--- src/rtl/uart_rx_pkg.sv ---
// Shared definitions for the 8N1 UART receiver: line defaults, frame constants,
// FSM state encoding and the majority-vote helper.
package uart_rx_pkg;

  localparam int unsigned CLOCK_FREQUENCY_DEF = 32'd27000000;
  localparam int unsigned BAUD_RATE_DEF       = 32'd115200;

  localparam int unsigned DATA_BITS   = 32'd8;
  localparam logic        START_LEVEL = 1'b0;
  localparam logic        STOP_LEVEL  = 1'b1;

  typedef enum logic [1:0] {
    ST_IDLE  = 2'd0,
    ST_START = 2'd1,
    ST_DATA  = 2'd2,
    ST_STOP  = 2'd3
  } rx_state_e;

  function automatic logic maj3(input logic a, input logic b, input logic c);
    return (a & b) | (a & c) | (b & c);
  endfunction

endpackage

--- src/rtl/uart_rx_fifo.sv ---
// Receive buffer: circular FIFO with wrap-bit pointers and an unregistered head output.
module uart_rx_fifo #(
  parameter int unsigned WIDTH = 32'd8,
  parameter int unsigned DEPTH = 32'd4
) (
  input  logic             clk,
  input  logic             rst_n,
  input  logic             push_i,
  input  logic [WIDTH-1:0] din_i,
  input  logic             pop_i,
  output logic             full_o,
  output logic             empty_o,
  output logic [WIDTH-1:0] dout_o
);

  localparam int unsigned AW = $clog2(DEPTH);

  logic [WIDTH-1:0] mem_q [DEPTH];
  logic [AW:0]      wr_ptr_q;
  logic [AW:0]      rd_ptr_q;
  logic             do_push_s;
  logic             do_pop_s;

  assign empty_o = (wr_ptr_q == rd_ptr_q);
  assign full_o  = (wr_ptr_q[AW] != rd_ptr_q[AW]) && (wr_ptr_q[AW-1:0] == rd_ptr_q[AW-1:0]);
  assign dout_o  = mem_q[rd_ptr_q[AW-1:0]];

  // A full FIFO still accepts a push when the head leaves on the same edge.
  assign do_pop_s  = pop_i && !empty_o;
  assign do_push_s = push_i && (!full_o || do_pop_s);

  // Storage and pointer update.
  always_ff @(posedge clk or negedge rst_n) begin
    if (!rst_n) begin
      for (int unsigned i = 0; i < DEPTH; i++) begin
        mem_q[i] <= '0;
      end
      wr_ptr_q <= '0;
      rd_ptr_q <= '0;
    end else begin
      if (do_push_s) begin
        mem_q[wr_ptr_q[AW-1:0]] <= din_i;
        wr_ptr_q <= wr_ptr_q + {{AW{1'b0}}, 1'b1};
      end
      if (do_pop_s) begin
        rd_ptr_q <= rd_ptr_q + {{AW{1'b0}}, 1'b1};
      end
    end
  end

endmodule

--- src/rtl/uart_rx.sv ---
// 8N1 UART receiver: input synchronizer, bit timing, majority-voted sampling FSM,
// and a small receive FIFO with valid/ready output plus framing/overrun pulses.
module uart_rx
  import uart_rx_pkg::*;
#(
  parameter int unsigned CLOCK_FREQUENCY = CLOCK_FREQUENCY_DEF,
  parameter int unsigned BAUD_RATE       = BAUD_RATE_DEF,
  parameter int unsigned BAUD_DIVISOR    = CLOCK_FREQUENCY / BAUD_RATE,
  parameter int unsigned FIFO_DEPTH      = 32'd4
) (
  input  logic                 clk,
  input  logic                 rst_n,
  input  logic                 rx,
  output logic [DATA_BITS-1:0] data,
  output logic                 valid,
  input  logic                 ready,
  output logic                 frame_error,
  output logic                 overrun,
  output logic                 busy
);

  localparam int unsigned CW = $clog2(BAUD_DIVISOR);
  localparam logic [CW-1:0] CNT_HALF = CW'(BAUD_DIVISOR / 32'd2 - 32'd1);
  localparam logic [CW-1:0] CNT_S0   = CW'(BAUD_DIVISOR - 32'd3);
  localparam logic [CW-1:0] CNT_S1   = CW'(BAUD_DIVISOR - 32'd2);
  localparam logic [CW-1:0] CNT_LAST = CW'(BAUD_DIVISOR - 32'd1);
  localparam logic [2:0]    IDX_LAST = 3'(DATA_BITS - 32'd1);

  rx_state_e            state_q, state_d;
  logic                 sync1_q, rx_s_q, rx_prev_q;
  logic [CW-1:0]        cnt_q, cnt_d;
  logic [2:0]           bit_idx_q, bit_idx_d;
  logic [DATA_BITS-1:0] shift_q, shift_d;
  logic [1:0]           samp_q, samp_d;
  logic                 frame_error_q, frame_error_d;
  logic                 overrun_q, overrun_d;
  logic                 fall_s, vote_s, push_s, pop_s, fifo_full_s, fifo_empty_s;

  assign fall_s = rx_prev_q & ~rx_s_q;
  assign vote_s = maj3(samp_q[0], samp_q[1], rx_s_q);
  assign pop_s  = valid && ready;

  // Synchronizer, edge history and FSM state registers.
  always_ff @(posedge clk or negedge rst_n) begin
    if (!rst_n) begin
      sync1_q       <= 1'b1;
      rx_s_q        <= 1'b1;
      rx_prev_q     <= 1'b1;
      state_q       <= ST_IDLE;
      cnt_q         <= '0;
      bit_idx_q     <= 3'd0;
      shift_q       <= '0;
      samp_q        <= 2'b11;
      frame_error_q <= 1'b0;
      overrun_q     <= 1'b0;
    end else begin
      sync1_q       <= rx;
      rx_s_q        <= sync1_q;
      rx_prev_q     <= rx_s_q;
      state_q       <= state_d;
      cnt_q         <= cnt_d;
      bit_idx_q     <= bit_idx_d;
      shift_q       <= shift_d;
      samp_q        <= samp_d;
      frame_error_q <= frame_error_d;
      overrun_q     <= overrun_d;
    end
  end

  // Next-state logic: bit timing, sampling, shifting and the end-of-frame decision.
  always_comb begin
    state_d       = state_q;
    cnt_d         = (cnt_q == CNT_LAST) ? '0 : cnt_q + CW'(1);
    bit_idx_d     = bit_idx_q;
    shift_d       = shift_q;
    samp_d        = samp_q;
    frame_error_d = 1'b0;
    overrun_d     = 1'b0;
    push_s        = 1'b0;

    if (cnt_q == CNT_S0) begin
      samp_d[0] = rx_s_q;
    end else if (cnt_q == CNT_S1) begin
      samp_d[1] = rx_s_q;
    end else begin
      samp_d = samp_q;
    end

    case (state_q)
      ST_IDLE: begin
        cnt_d = '0;
        if (fall_s) begin
          state_d = ST_START;
        end else begin
          state_d = ST_IDLE;
        end
      end
      ST_START: begin
        if (cnt_q == CNT_HALF) begin
          cnt_d = '0;
          if (rx_s_q == START_LEVEL) begin
            state_d   = ST_DATA;
            bit_idx_d = 3'd0;
          end else begin
            state_d = ST_IDLE;
          end
        end else begin
          state_d = ST_START;
        end
      end
      ST_DATA: begin
        if (cnt_q == CNT_LAST) begin
          shift_d = {vote_s, shift_q[DATA_BITS-1:1]};
          if (bit_idx_q == IDX_LAST) begin
            state_d = ST_STOP;
          end else begin
            bit_idx_d = bit_idx_q + 3'd1;
          end
        end else begin
          state_d = ST_DATA;
        end
      end
      ST_STOP: begin
        if (cnt_q == CNT_LAST) begin
          state_d = ST_IDLE;
          // A pop on this same edge frees the slot, so a full FIFO is not an overrun then.
          if (vote_s == STOP_LEVEL) begin
            if (fifo_full_s && !pop_s) begin
              overrun_d = 1'b1;
            end else begin
              push_s = 1'b1;
            end
          end else begin
            frame_error_d = 1'b1;
          end
        end else begin
          state_d = ST_STOP;
        end
      end
      default: begin
        state_d = ST_IDLE;
        cnt_d   = '0;
      end
    endcase
  end

  uart_rx_fifo #(
    .WIDTH(DATA_BITS),
    .DEPTH(FIFO_DEPTH)
  ) u_fifo (
    .clk    (clk),
    .rst_n  (rst_n),
    .push_i (push_s),
    .din_i  (shift_d),
    .pop_i  (pop_s),
    .full_o (fifo_full_s),
    .empty_o(fifo_empty_s),
    .dout_o (data)
  );

  assign valid       = !fifo_empty_s;
  assign frame_error = frame_error_q;
  assign overrun     = overrun_q;
  assign busy        = (state_q != ST_IDLE);

endmodule

--- config.mk ---
export PLATFORM = ihp-sg13g2
export DESIGN_NAME = uart_rx
export DESIGN_NICKNAME = d
export VERILOG_FILES = /design/src/rtl/uart_rx_pkg.sv /design/src/rtl/uart_rx_fifo.sv /design/src/rtl/uart_rx.sv
export SDC_FILE = /design/constraint.sdc
export NUM_CORES = 1
export LEC_CHECK = 0
export BUFFER_PORTS_ARGS = -buffer_cell sg13g2_buf_2
export CELL_PAD_IN_SITES_DETAIL_PLACEMENT = 0
export CELL_PAD_IN_SITES_GLOBAL_PLACEMENT = 2
export CORE_UTILIZATION = 49
export CTS_BUF_LIST = sg13g2_buf_2 sg13g2_buf_4 sg13g2_buf_8
export DETAILED_ROUTE_END_ITERATION = 6
export GPL_TIMING_DRIVEN = 0
export PLACE_DENSITY = 0.84
export SETUP_SLACK_MARGIN = 0.05
export SLEW_MARGIN = 15
export SYNTH_ARGS = -nofsm -noshare
export SYNTH_HDL_FRONTEND = slang
export SYNTH_HIERARCHICAL = 1
export SYNTH_SLANG_ARGS = --single-unit
--- constraint.sdc ---
create_clock -name clk -period 2.9 [get_ports clk]
set_input_delay 0 -clock clk [delete_from_list [all_inputs] [get_ports clk]]
set_output_delay 0 -clock clk [all_outputs]
set_load 0.01 [all_outputs]
==> results by group, run 1 <==
Critical path
  • CP startpoint kind: flop
  • Worst path most repeated cell: buf_1
  • Critical Path Sink Type: flop
  • Required time of the critical path: 3.11 ns
  • Worst-path fanout max: 8
  • Critical path's slowest cell: dfrbpq_1
  • WP buf/inv: 4
  • Critical path, cell by cell: nor2b_2 -> nand4_1 -> buf_4 -> buf_1 -> nor2b_1 -> nand3_1 -> nor2_1 -> nand2_1 -> nor3_1 -> buf_2 -> buf_1 -> mux2_1
  • WS Path Type: flop to flop
  • Delay of the slowest cell on the worst path: 0.23 ns
  • Critical path arrival: 2.24 ns
  • CP delay by family, top: simple AND/OR/NAND/NOR gates

Logic synthesis
  • Post-synthesis sequential area ratio: 0.594
  • Synth warn: 4
  • Synth Net Count: 234
  • Synth Cell Area: 0.00545 mm²
  • Synth Area per Inst: 23.7 µm²
  • Seq cells post-synth: 66
  • Post-Synthesis Cells: 230
  • Netlist cell types: 31

Pwr
  • Clock power frac: 0.335
  • Internal Power: 1.74 mW
  • Flop pwr share: 0.628
  • Pleak: 322 nW
  • Maximum vdd drop: 0.00289 V
  • Sw power: 0.324 mW
  • Sw frac: 0.157
  • Combinational Power Share: 0.037
  • PwrDens: 332 mW/mm²

Global routing
  • All-Layer GR Usage: 0.0611
  • Total gr overflow: 0
  • Antenna violations before repair: 0
  • Vias in the first global route: 2,095
  • Largest net degree at the start of global routing: 17
  • Wire length of the first global-routing pass: 13.2 mm

Floorplan
  • Starting Density: 0.508
  • Die width: 140 µm
  • Well Taps: 0
  • CORE AREA: 0.0107 mm²
  • DIE HEIGHT: 140 µm
  • Top-Level Pins: 16
  • Die area: 0.0197 mm²
  • Row count: 27

Cells and area
  • Util after Layout: 0.579
  • # diodes: 0
  • Final Cell Area: 0.00621 mm²
  • Area added between synthesis and finish: 14.0%
  • NumNets Final: 287
  • Share of cells above drive strength 1: 0.156
  • FILL cells: 538

CTS
  • Clk root buf: buf_4
  • Clock buffer depth: 2
  • CTS Sinks: 66
  • CTS tree: built
  • Clock transition at path regs: 0.03 ns
  • Clock latency on the worst-skew pair: 0.33 ns
  • H-Tree Level Count: 4
  • Cts bufs inserted: 17

Timing
  • RSZ-0062 raised after global routing: false
  • Worst Clk Skew: 0.00489 ns
  • Slew @ Worst Pin: 0.451 ns
  • Finish-stage setup viols: 0
  • Final worst-path cycle share: 0.699
  • Fmax: 493 MHz
  • Slew Viols, Final: 0
  • Setup total negative slack: 0 ns
  • Headroom to the max-slew limit: 0.820
  • Final hold violation count: 0
  • Max-fanout violation count: 1
  • Final min period: 2.03 ns

Routing
  • Iter 0 DRT Violations: 58
  • Metal2 wire length: 3.94 mm
  • Drt drc: 0
  • Via density: 6.21
  • Routed wire length: 7.84 mm
  • Metal3 Routed Length: 3.75 mm
  • Routed WL per cell: 26.6 µm
  • WL Metal4: 152 µm
  • Via count: 1,831
  • ANT nets after route: 0
  • Pre-antenna DRT Iters: 4

Run status
  • Failing checks: max-fanout violations
  • Status: complete, but fails checks

Place
  • HPWL Detailed: 5.58 mm
  • Global placement routability congestion: 0.453
  • Placement Cell Area: 0.00571 mm²
  • Port Buffer Count: 15

Job
  • Max cap viols: 0

Hold path
  • Worst hold path type: primary input to flop
[power groups by stage]
stage / Clock (mW) / Sequential [mW] / Combinational (mW)
2_1_floorplan: 0 / 1.30 / 0.0504
3_3_place_gp: 0 / 1.31 / 0.0696
3_5_place_dp: 0 / 1.31 / 0.0749
4_1_cts: 0.703 / 1.30 / 0.0769
5_1_grt: 0.743 / 1.30 / 0.0865
6_report: 0.691 / 1.30 / 0.0762
[cell type report]
cell class / instances / area [µm²] / area share
buffer: 8 / 109 / 0.0175
multi-input combinational: 146 / 2050 / 0.330
clock buffer: 17 / 392 / 0.0631
inverter: 10 / 54.4 / 0.00877
clock inverter: 14 / 76.2 / 0.0123
sequential: 66 / 3230 / 0.521
timing repair buffer: 34 / 292 / 0.0471
[cells in the mapped netlist, drive strengths merged]
cell type | count | share of area
a21o | 2 | 0.0047
a21oi | 3 | 0.0050
and2 | 1 | 0.0020
and3 | 1 | 0.0023
and4 | 1 | 0.0027
buf | 8 | 0.020
dfrbpq | 66 | 0.59
inv | 10 | 0.010
mux2 | 43 | 0.14
mux4 | 8 | 0.056
nand2 | 13 | 0.017
nand2b | 5 | 0.0083
nand3 | 8 | 0.013
nand3b | 4 | 0.0093
nand4 | 4 | 0.0080
nor2 | 14 | 0.019
nor2b | 11 | 0.020
nor3 | 4 | 0.0093
nor4 | 1 | 0.0020
o21ai | 7 | 0.012
or2 | 1 | 0.0017
or3 | 1 | 0.0023
xnor2 | 8 | 0.021
xor2 | 6 | 0.016
[stage by stage]
stage | hold WS [ns] | worst slack [ns] | total power, mW | cells
floorplan | 0.0508 | 1.38 | 1.35 | 230
global placement | 0.109 | 1.01 | 1.38 | 245
detailed placement | 0.109 | 0.846 | 1.38 | 262
CTS | 0.123 | 0.836 | 2.08 | 295
global route | 0.114 | 0.603 | 2.13 | 295
finish | 0.136 | 0.873 | 2.06 | 295
[state kept, by name, indices dropped and copies added (netlist names), 2 cells and up]
signal           cells
state_q              2
cnt_q                8
u_fifo/rd_ptr_q      3
shift_q              8
u_fifo/wr_ptr_q      3
bit_idx_q            3
samp_q               2
u_fifo/mem_q        32
[kinds of logic after synthesis]
| logic type | count (synthesis) | synth area share |
|---|---|---|
| AOI/OAI and AO/OA | 12 | 0.0213 |
| xor gates and xnor gates | 14 | 0.0373 |
| buffers and inverters | 18 | 0.0300 |
| DFF | 66 | 0.594 |
| muxes | 51 | 0.200 |
| and+or+nand+nor | 69 | 0.118 |
[final timing paths]
path | to | cells past startpoint | slack [ns] | start
min reg2reg | rx_s_q$_DFF_PN1_ | 0 | 0.19 | sync1_q$_DFF_PN1_
min | sync1_q$_DFF_PN1_ | 3 | 0.14 | rx
min in group asynchronous | u_fifo/mem_q[15]$_DFFE_PN0P_ | 3 | 0.15 | rst_n
max | u_fifo/mem_q[7]$_DFFE_PN0P_ | 12 | 0.87 | cnt_q[0]$_DFF_PN0_
max reg2reg | u_fifo/mem_q[7]$_DFFE_PN0P_ | 12 | 0.87 | cnt_q[0]$_DFF_PN0_
max in group asynchronous | state_q[1]$_DFFE_PN0P_ | 5 | 2.18 | rst_n
[metal layers]
metal | vias to the layer above | share of wire | GRT usage
Metal1 | 987 | - | -
Metal2 | 826 | 0.50 | 0.145
Metal3 | 18 | 0.48 | 0.104
Metal4 | 0 | 0.019 | 0
Metal5 | - | 0 | 0
[what timing repair did]
action / 4_1_cts / 5_1_grt
hold endpoints to repair: 4 / 0
hold buffers: 2 / 0
setup buffers: 0 / 0
resized for setup: 0 / 0
endpoints found under the setup margin: 0 / 0
[cells in the final DEF, fill, tap and decap left out]
| master | netlist | final |
|---|---|---|
| a21o_1 | 2 | 2 |
| a21oi_1 | 3 | 3 |
| and2_2 | 1 | 1 |
| and3_1 | 1 | 1 |
| and4_1 | 1 | 1 |
| buf_1 | 2 | 19 |
| buf_2 | 2 | 17 |
| buf_4 | 2 | 3 |
| buf_8 | 2 | 18 |
| dfrbpq_1 | 66 | 66 |
| dlygate4sd3_1 | 0 | 2 |
| inv_1 | 10 | 24 |
| mux2_1 | 42 | 42 |
| mux2_2 | 1 | 1 |
| mux4_1 | 8 | 8 |
| nand2_1 | 13 | 13 |
| nand2b_1 | 5 | 5 |
| nand3_1 | 8 | 8 |
| nand3b_1 | 4 | 4 |
| nand4_1 | 4 | 4 |
| nor2_1 | 13 | 13 |
| nor2_2 | 1 | 1 |
| nor2b_1 | 8 | 8 |
| nor2b_2 | 3 | 3 |
| nor3_1 | 2 | 2 |
| nor3_2 | 2 | 2 |
| nor4_1 | 1 | 1 |
| o21ai_1 | 7 | 7 |
| or2_1 | 1 | 1 |
| or3_1 | 1 | 1 |
| xnor2_1 | 8 | 8 |
| xor2_1 | 6 | 6 |
[worst register-to-register path: stages, from the launching register on]
cell and delay, ns:
dfrbpq_1 0.23, nor2b_2 0.14, nand4_1 0.12, buf_4 0.10, buf_1 0.15, nor2b_1 0.08, nand3_1 0.15, nor2_1 0.17
nand2_1 0.11, nor3_1 0.09, buf_2 0.11, buf_1 0.23, mux2_1 0.22
No activity file was read; power rests on OpenSTA's default activity.
==> run 2: changes to the inputs <==
--- a/config.mk
+++ b/config.mk
@@ -8,11 +8,11 @@
 export BUFFER_PORTS_ARGS = -buffer_cell sg13g2_buf_2
 export CELL_PAD_IN_SITES_DETAIL_PLACEMENT = 0
 export CELL_PAD_IN_SITES_GLOBAL_PLACEMENT = 2
-export CORE_UTILIZATION = 49
+export CORE_UTILIZATION = 41
 export CTS_BUF_LIST = sg13g2_buf_2 sg13g2_buf_4 sg13g2_buf_8
 export DETAILED_ROUTE_END_ITERATION = 6
 export GPL_TIMING_DRIVEN = 0
-export PLACE_DENSITY = 0.84
+export PLACE_DENSITY = 0.74
 export SETUP_SLACK_MARGIN = 0.05
 export SLEW_MARGIN = 15
 export SYNTH_ARGS = -nofsm -noshare
==> constraint.sdc (replaced) <==
create_clock -name clk -period 1.8 [get_ports clk]
set_input_delay 0 -clock clk [delete_from_list [all_inputs] [get_ports clk]]
set_output_delay 0 -clock clk [all_outputs]
set_load 0.01 [all_outputs]
==> results by group, run 2 (synthesis results as in run 1) <==
CTS
  • Clock buffer depth: 2 (unchanged)
  • H-Tree Level Count: 4 (unchanged)
  • Clock latency on the worst-skew pair: 0.33 ns (about the same)
  • CTS Sinks: 66 (unchanged)
  • CTS tree: built
  • Cts bufs inserted: 17 (unchanged)
  • Clk root buf: buf_4
  • Clock transition at path regs: 0.03 ns (about the same)

Place
  • Place WS: -0.309 ns (-1.16 ns)
  • HPWL Detailed: 5.69 mm (+2.0%)
  • DP Cell Count: 261 (-0.38%)
  • Placement Cell Area: 0.00570 mm² (-0.13%)
  • Global placement routability congestion: 0.452 (-0.35%)
  • Port Buffer Count: 15 (unchanged)

Critical path
  • Critical Path Source: cnt_q[7]$_DFF_PN0_
  • Critical path arrival: 1.90 ns (-0.34 ns)
  • Required time of the critical path: 2.02 ns (-1.09 ns)
  • R2R setup slack: 0.12 ns (-0.76 ns)
  • Reg-to-Reg Start: cnt_q[7]$_DFF_PN0_
  • Critical Path Sink Type: flop
  • CP Capture Point: u_fifo/mem_q[0]$_DFFE_PN0P_
  • Worst-path fanout max: 8 (unchanged)
  • CP startpoint kind: flop
  • RR Endpoint: u_fifo/mem_q[0]$_DFFE_PN0P_
  • Reg2Reg Depth: 12 (unchanged)
  • WS Path Type: flop to flop

Cells and area
  • # diodes: 0 (unchanged)
  • Share of cells above drive strength 1: 0.186 (+0.0296)
  • NumNets Final: 310 (+8.0%)
  • Sequential Area: 0.00324 mm² (+0.34%)
  • FILL cells: 726 (+35%)
  • Max FFs per register: 32 (unchanged)
  • Commonest non-fill, non-tap cells in the layout: dfrbpq_1 (60), mux2_1 (42), buf_1 (38), inv_1 (24), buf_8 (22)
  • Multi-input gate area: 0.00206 mm² (+0.71%)
  • Regs by FF count: u_fifo/mem_q: 32 flops, cnt_q: 8 flops, shift_q: 8 flops
  • Most common cell after layout, fill and taps aside: dfrbpq_1
  • Area added between synthesis and finish: 18.8%
  • Top reg by flops: u_fifo/mem_q
  • Non-Filler Instances: 318 (+7.8%)
  • Final Cell Area: 0.00647 mm² (+4.2%)

Timing
  • Final worst-path cycle share: 0.935 (+0.236)
  • Final min period: 1.68 ns (-0.344 ns)
  • Final setup margin: 0.117 ns (-0.756 ns)
  • Worst Clk Skew: 0.00347 ns (-0.00142 ns)
  • Slew Viols, Final: 0 (unchanged)
  • Finish-stage setup viols: 0 (unchanged)
  • Headroom to the max-slew limit: 0.854 (+0.0341)
  • RSZ-0062 raised after global routing: true
  • Setup total negative slack: 0 ns (unchanged)
  • Fmax: 594 MHz (+20%)
  • Slew @ Worst Pin: 0.366 ns (-0.0854 ns)
  • Max-fanout violation count: 1 (unchanged)
  • Final hold violation count: 0 (unchanged)

Global routing
  • Largest net degree at the start of global routing: 17 (unchanged)
  • Total gr overflow: 0 (unchanged)
  • All-Layer GR Usage: 0.0557 (-0.00537)
  • Antenna violations before repair: 0 (unchanged)
  • Wire length of the first global-routing pass: 13.5 mm (+1.7%)
  • Vias in the first global route: 2,097 (+0.095%)

Floorplan
  • Die area: 0.0226 mm² (+14%)
  • DIE HEIGHT: 150 µm (+7.0%)
  • Starting Density: 0.419 (-0.0890)
  • Row count: 30 (+11%)
  • Die width: 150 µm (+7.0%)
  • CORE AREA: 0.0130 mm² (+21%)
  • Well Taps: 0 (unchanged)
  • Top-Level Pins: 16 (unchanged)

Routing
  • Metal3 Routed Length: 3.95 mm (+5.4%)
  • Metal2 wire length: 4.38 mm (+11%)
  • Via count: 1,896 (+3.5%)
  • Pre-antenna DRT Iters: 4 (unchanged)
  • Drt drc: 0 (unchanged)
  • WL Metal4: 31 µm (-80%)
  • Via density: 5.96 (-3.9%)
  • Routed WL per cell: 26.3 µm (-1.0%)
  • Iter 0 DRT Violations: 79 (+36%)
  • Routed wire length: 8.36 mm (+6.7%)
  • ANT nets after route: 0 (unchanged)

Pwr
  • Pleak: 448 nW (+39%)
  • Total Power: 3.35 mW (+63%)
  • PwrDens: 518 mW/mm² (+56%)
  • Maximum vdd drop: 0.00447 V (+55%)

Run status
  • Failing checks: max-fanout violations
  • Status: complete, but fails checks

Job
  • Max cap viols: 0 (unchanged)

Hold path
  • Worst hold path type: primary input to flop
==> run 2: worst min-delay path by stage <==
stage                     from                 to  slack [ns]  cells past startpoint
after floorplan             rx  sync1_q$_DFF_PN1_        0.05                      1
after global placement      rx  sync1_q$_DFF_PN1_        0.11                      2
after detailed placement    rx  sync1_q$_DFF_PN1_        0.11                      2
after CTS                   rx  sync1_q$_DFF_PN1_        0.12                      3
after global routing        rx  sync1_q$_DFF_PN1_        0.12                      3
final                       rx  sync1_q$_DFF_PN1_        0.13                      3
==> run 2: area by class of cell <==
type	instances	area share
multi-input cells	146	0.319
repair buffers	57	0.0810
flip-flops and latches	66	0.501
inverters	10	0.00841
plain buffers	8	0.0177
clock buffers	17	0.0606
clock inverters	14	0.0118
==> run 2: per-layer routing <==
| metal | track usage | part of all wire | vias to the layer above |
|---|---|---|---|
| Metal5 | 0 | 0 | - |
| Metal1 | - | - | 1034 |
| Metal4 | 0 | 0.0037 | 0 |
| Metal2 | 0.131 | 0.52 | 854 |
| Metal3 | 0.0958 | 0.47 | 8 |
==> run 2: what timing repair did <==
action	4_1_cts	5_1_grt
gates resized for setup	9	10
setup buffers	16	11
hold buffers	2	0
setup endpoints to repair	25	34
pin swaps	4	3
endpoints found under the hold margin	4	0
==> run 2: worst max-delay path, cell delays in order, from the launching register on <==
cell,delay (ns)
dfrbpq_2,0.19
nor2b_2,0.11
nand4_1,0.13
buf_4,0.11
buf_8,0.08
nor2b_1,0.05
nand3_1,0.15
nor2_2,0.13
nand2_1,0.12
nor3_2,0.09
buf_2,0.11
buf_1,0.11
mux2_1,0.17
==> run 2: metrics by stage <==
step	utilization	hold WS [ns]
2_1_floorplan	-	0.0508
3_5_place_dp	0.438	0.108
4_1_cts	0.490	0.117
6_report	0.497	0.135
3_3_place_gp	0.429	0.110
5_1_grt	0.497	0.121
==> run 2: power breakdown <==
| part | internal (mW) | switching (mW) |
|---|---|---|
| Combinational | 0.0702 | 0.0724 |
| Clock | 0.692 | 0.432 |
| Sequential | 2.05 | 0.0343 |
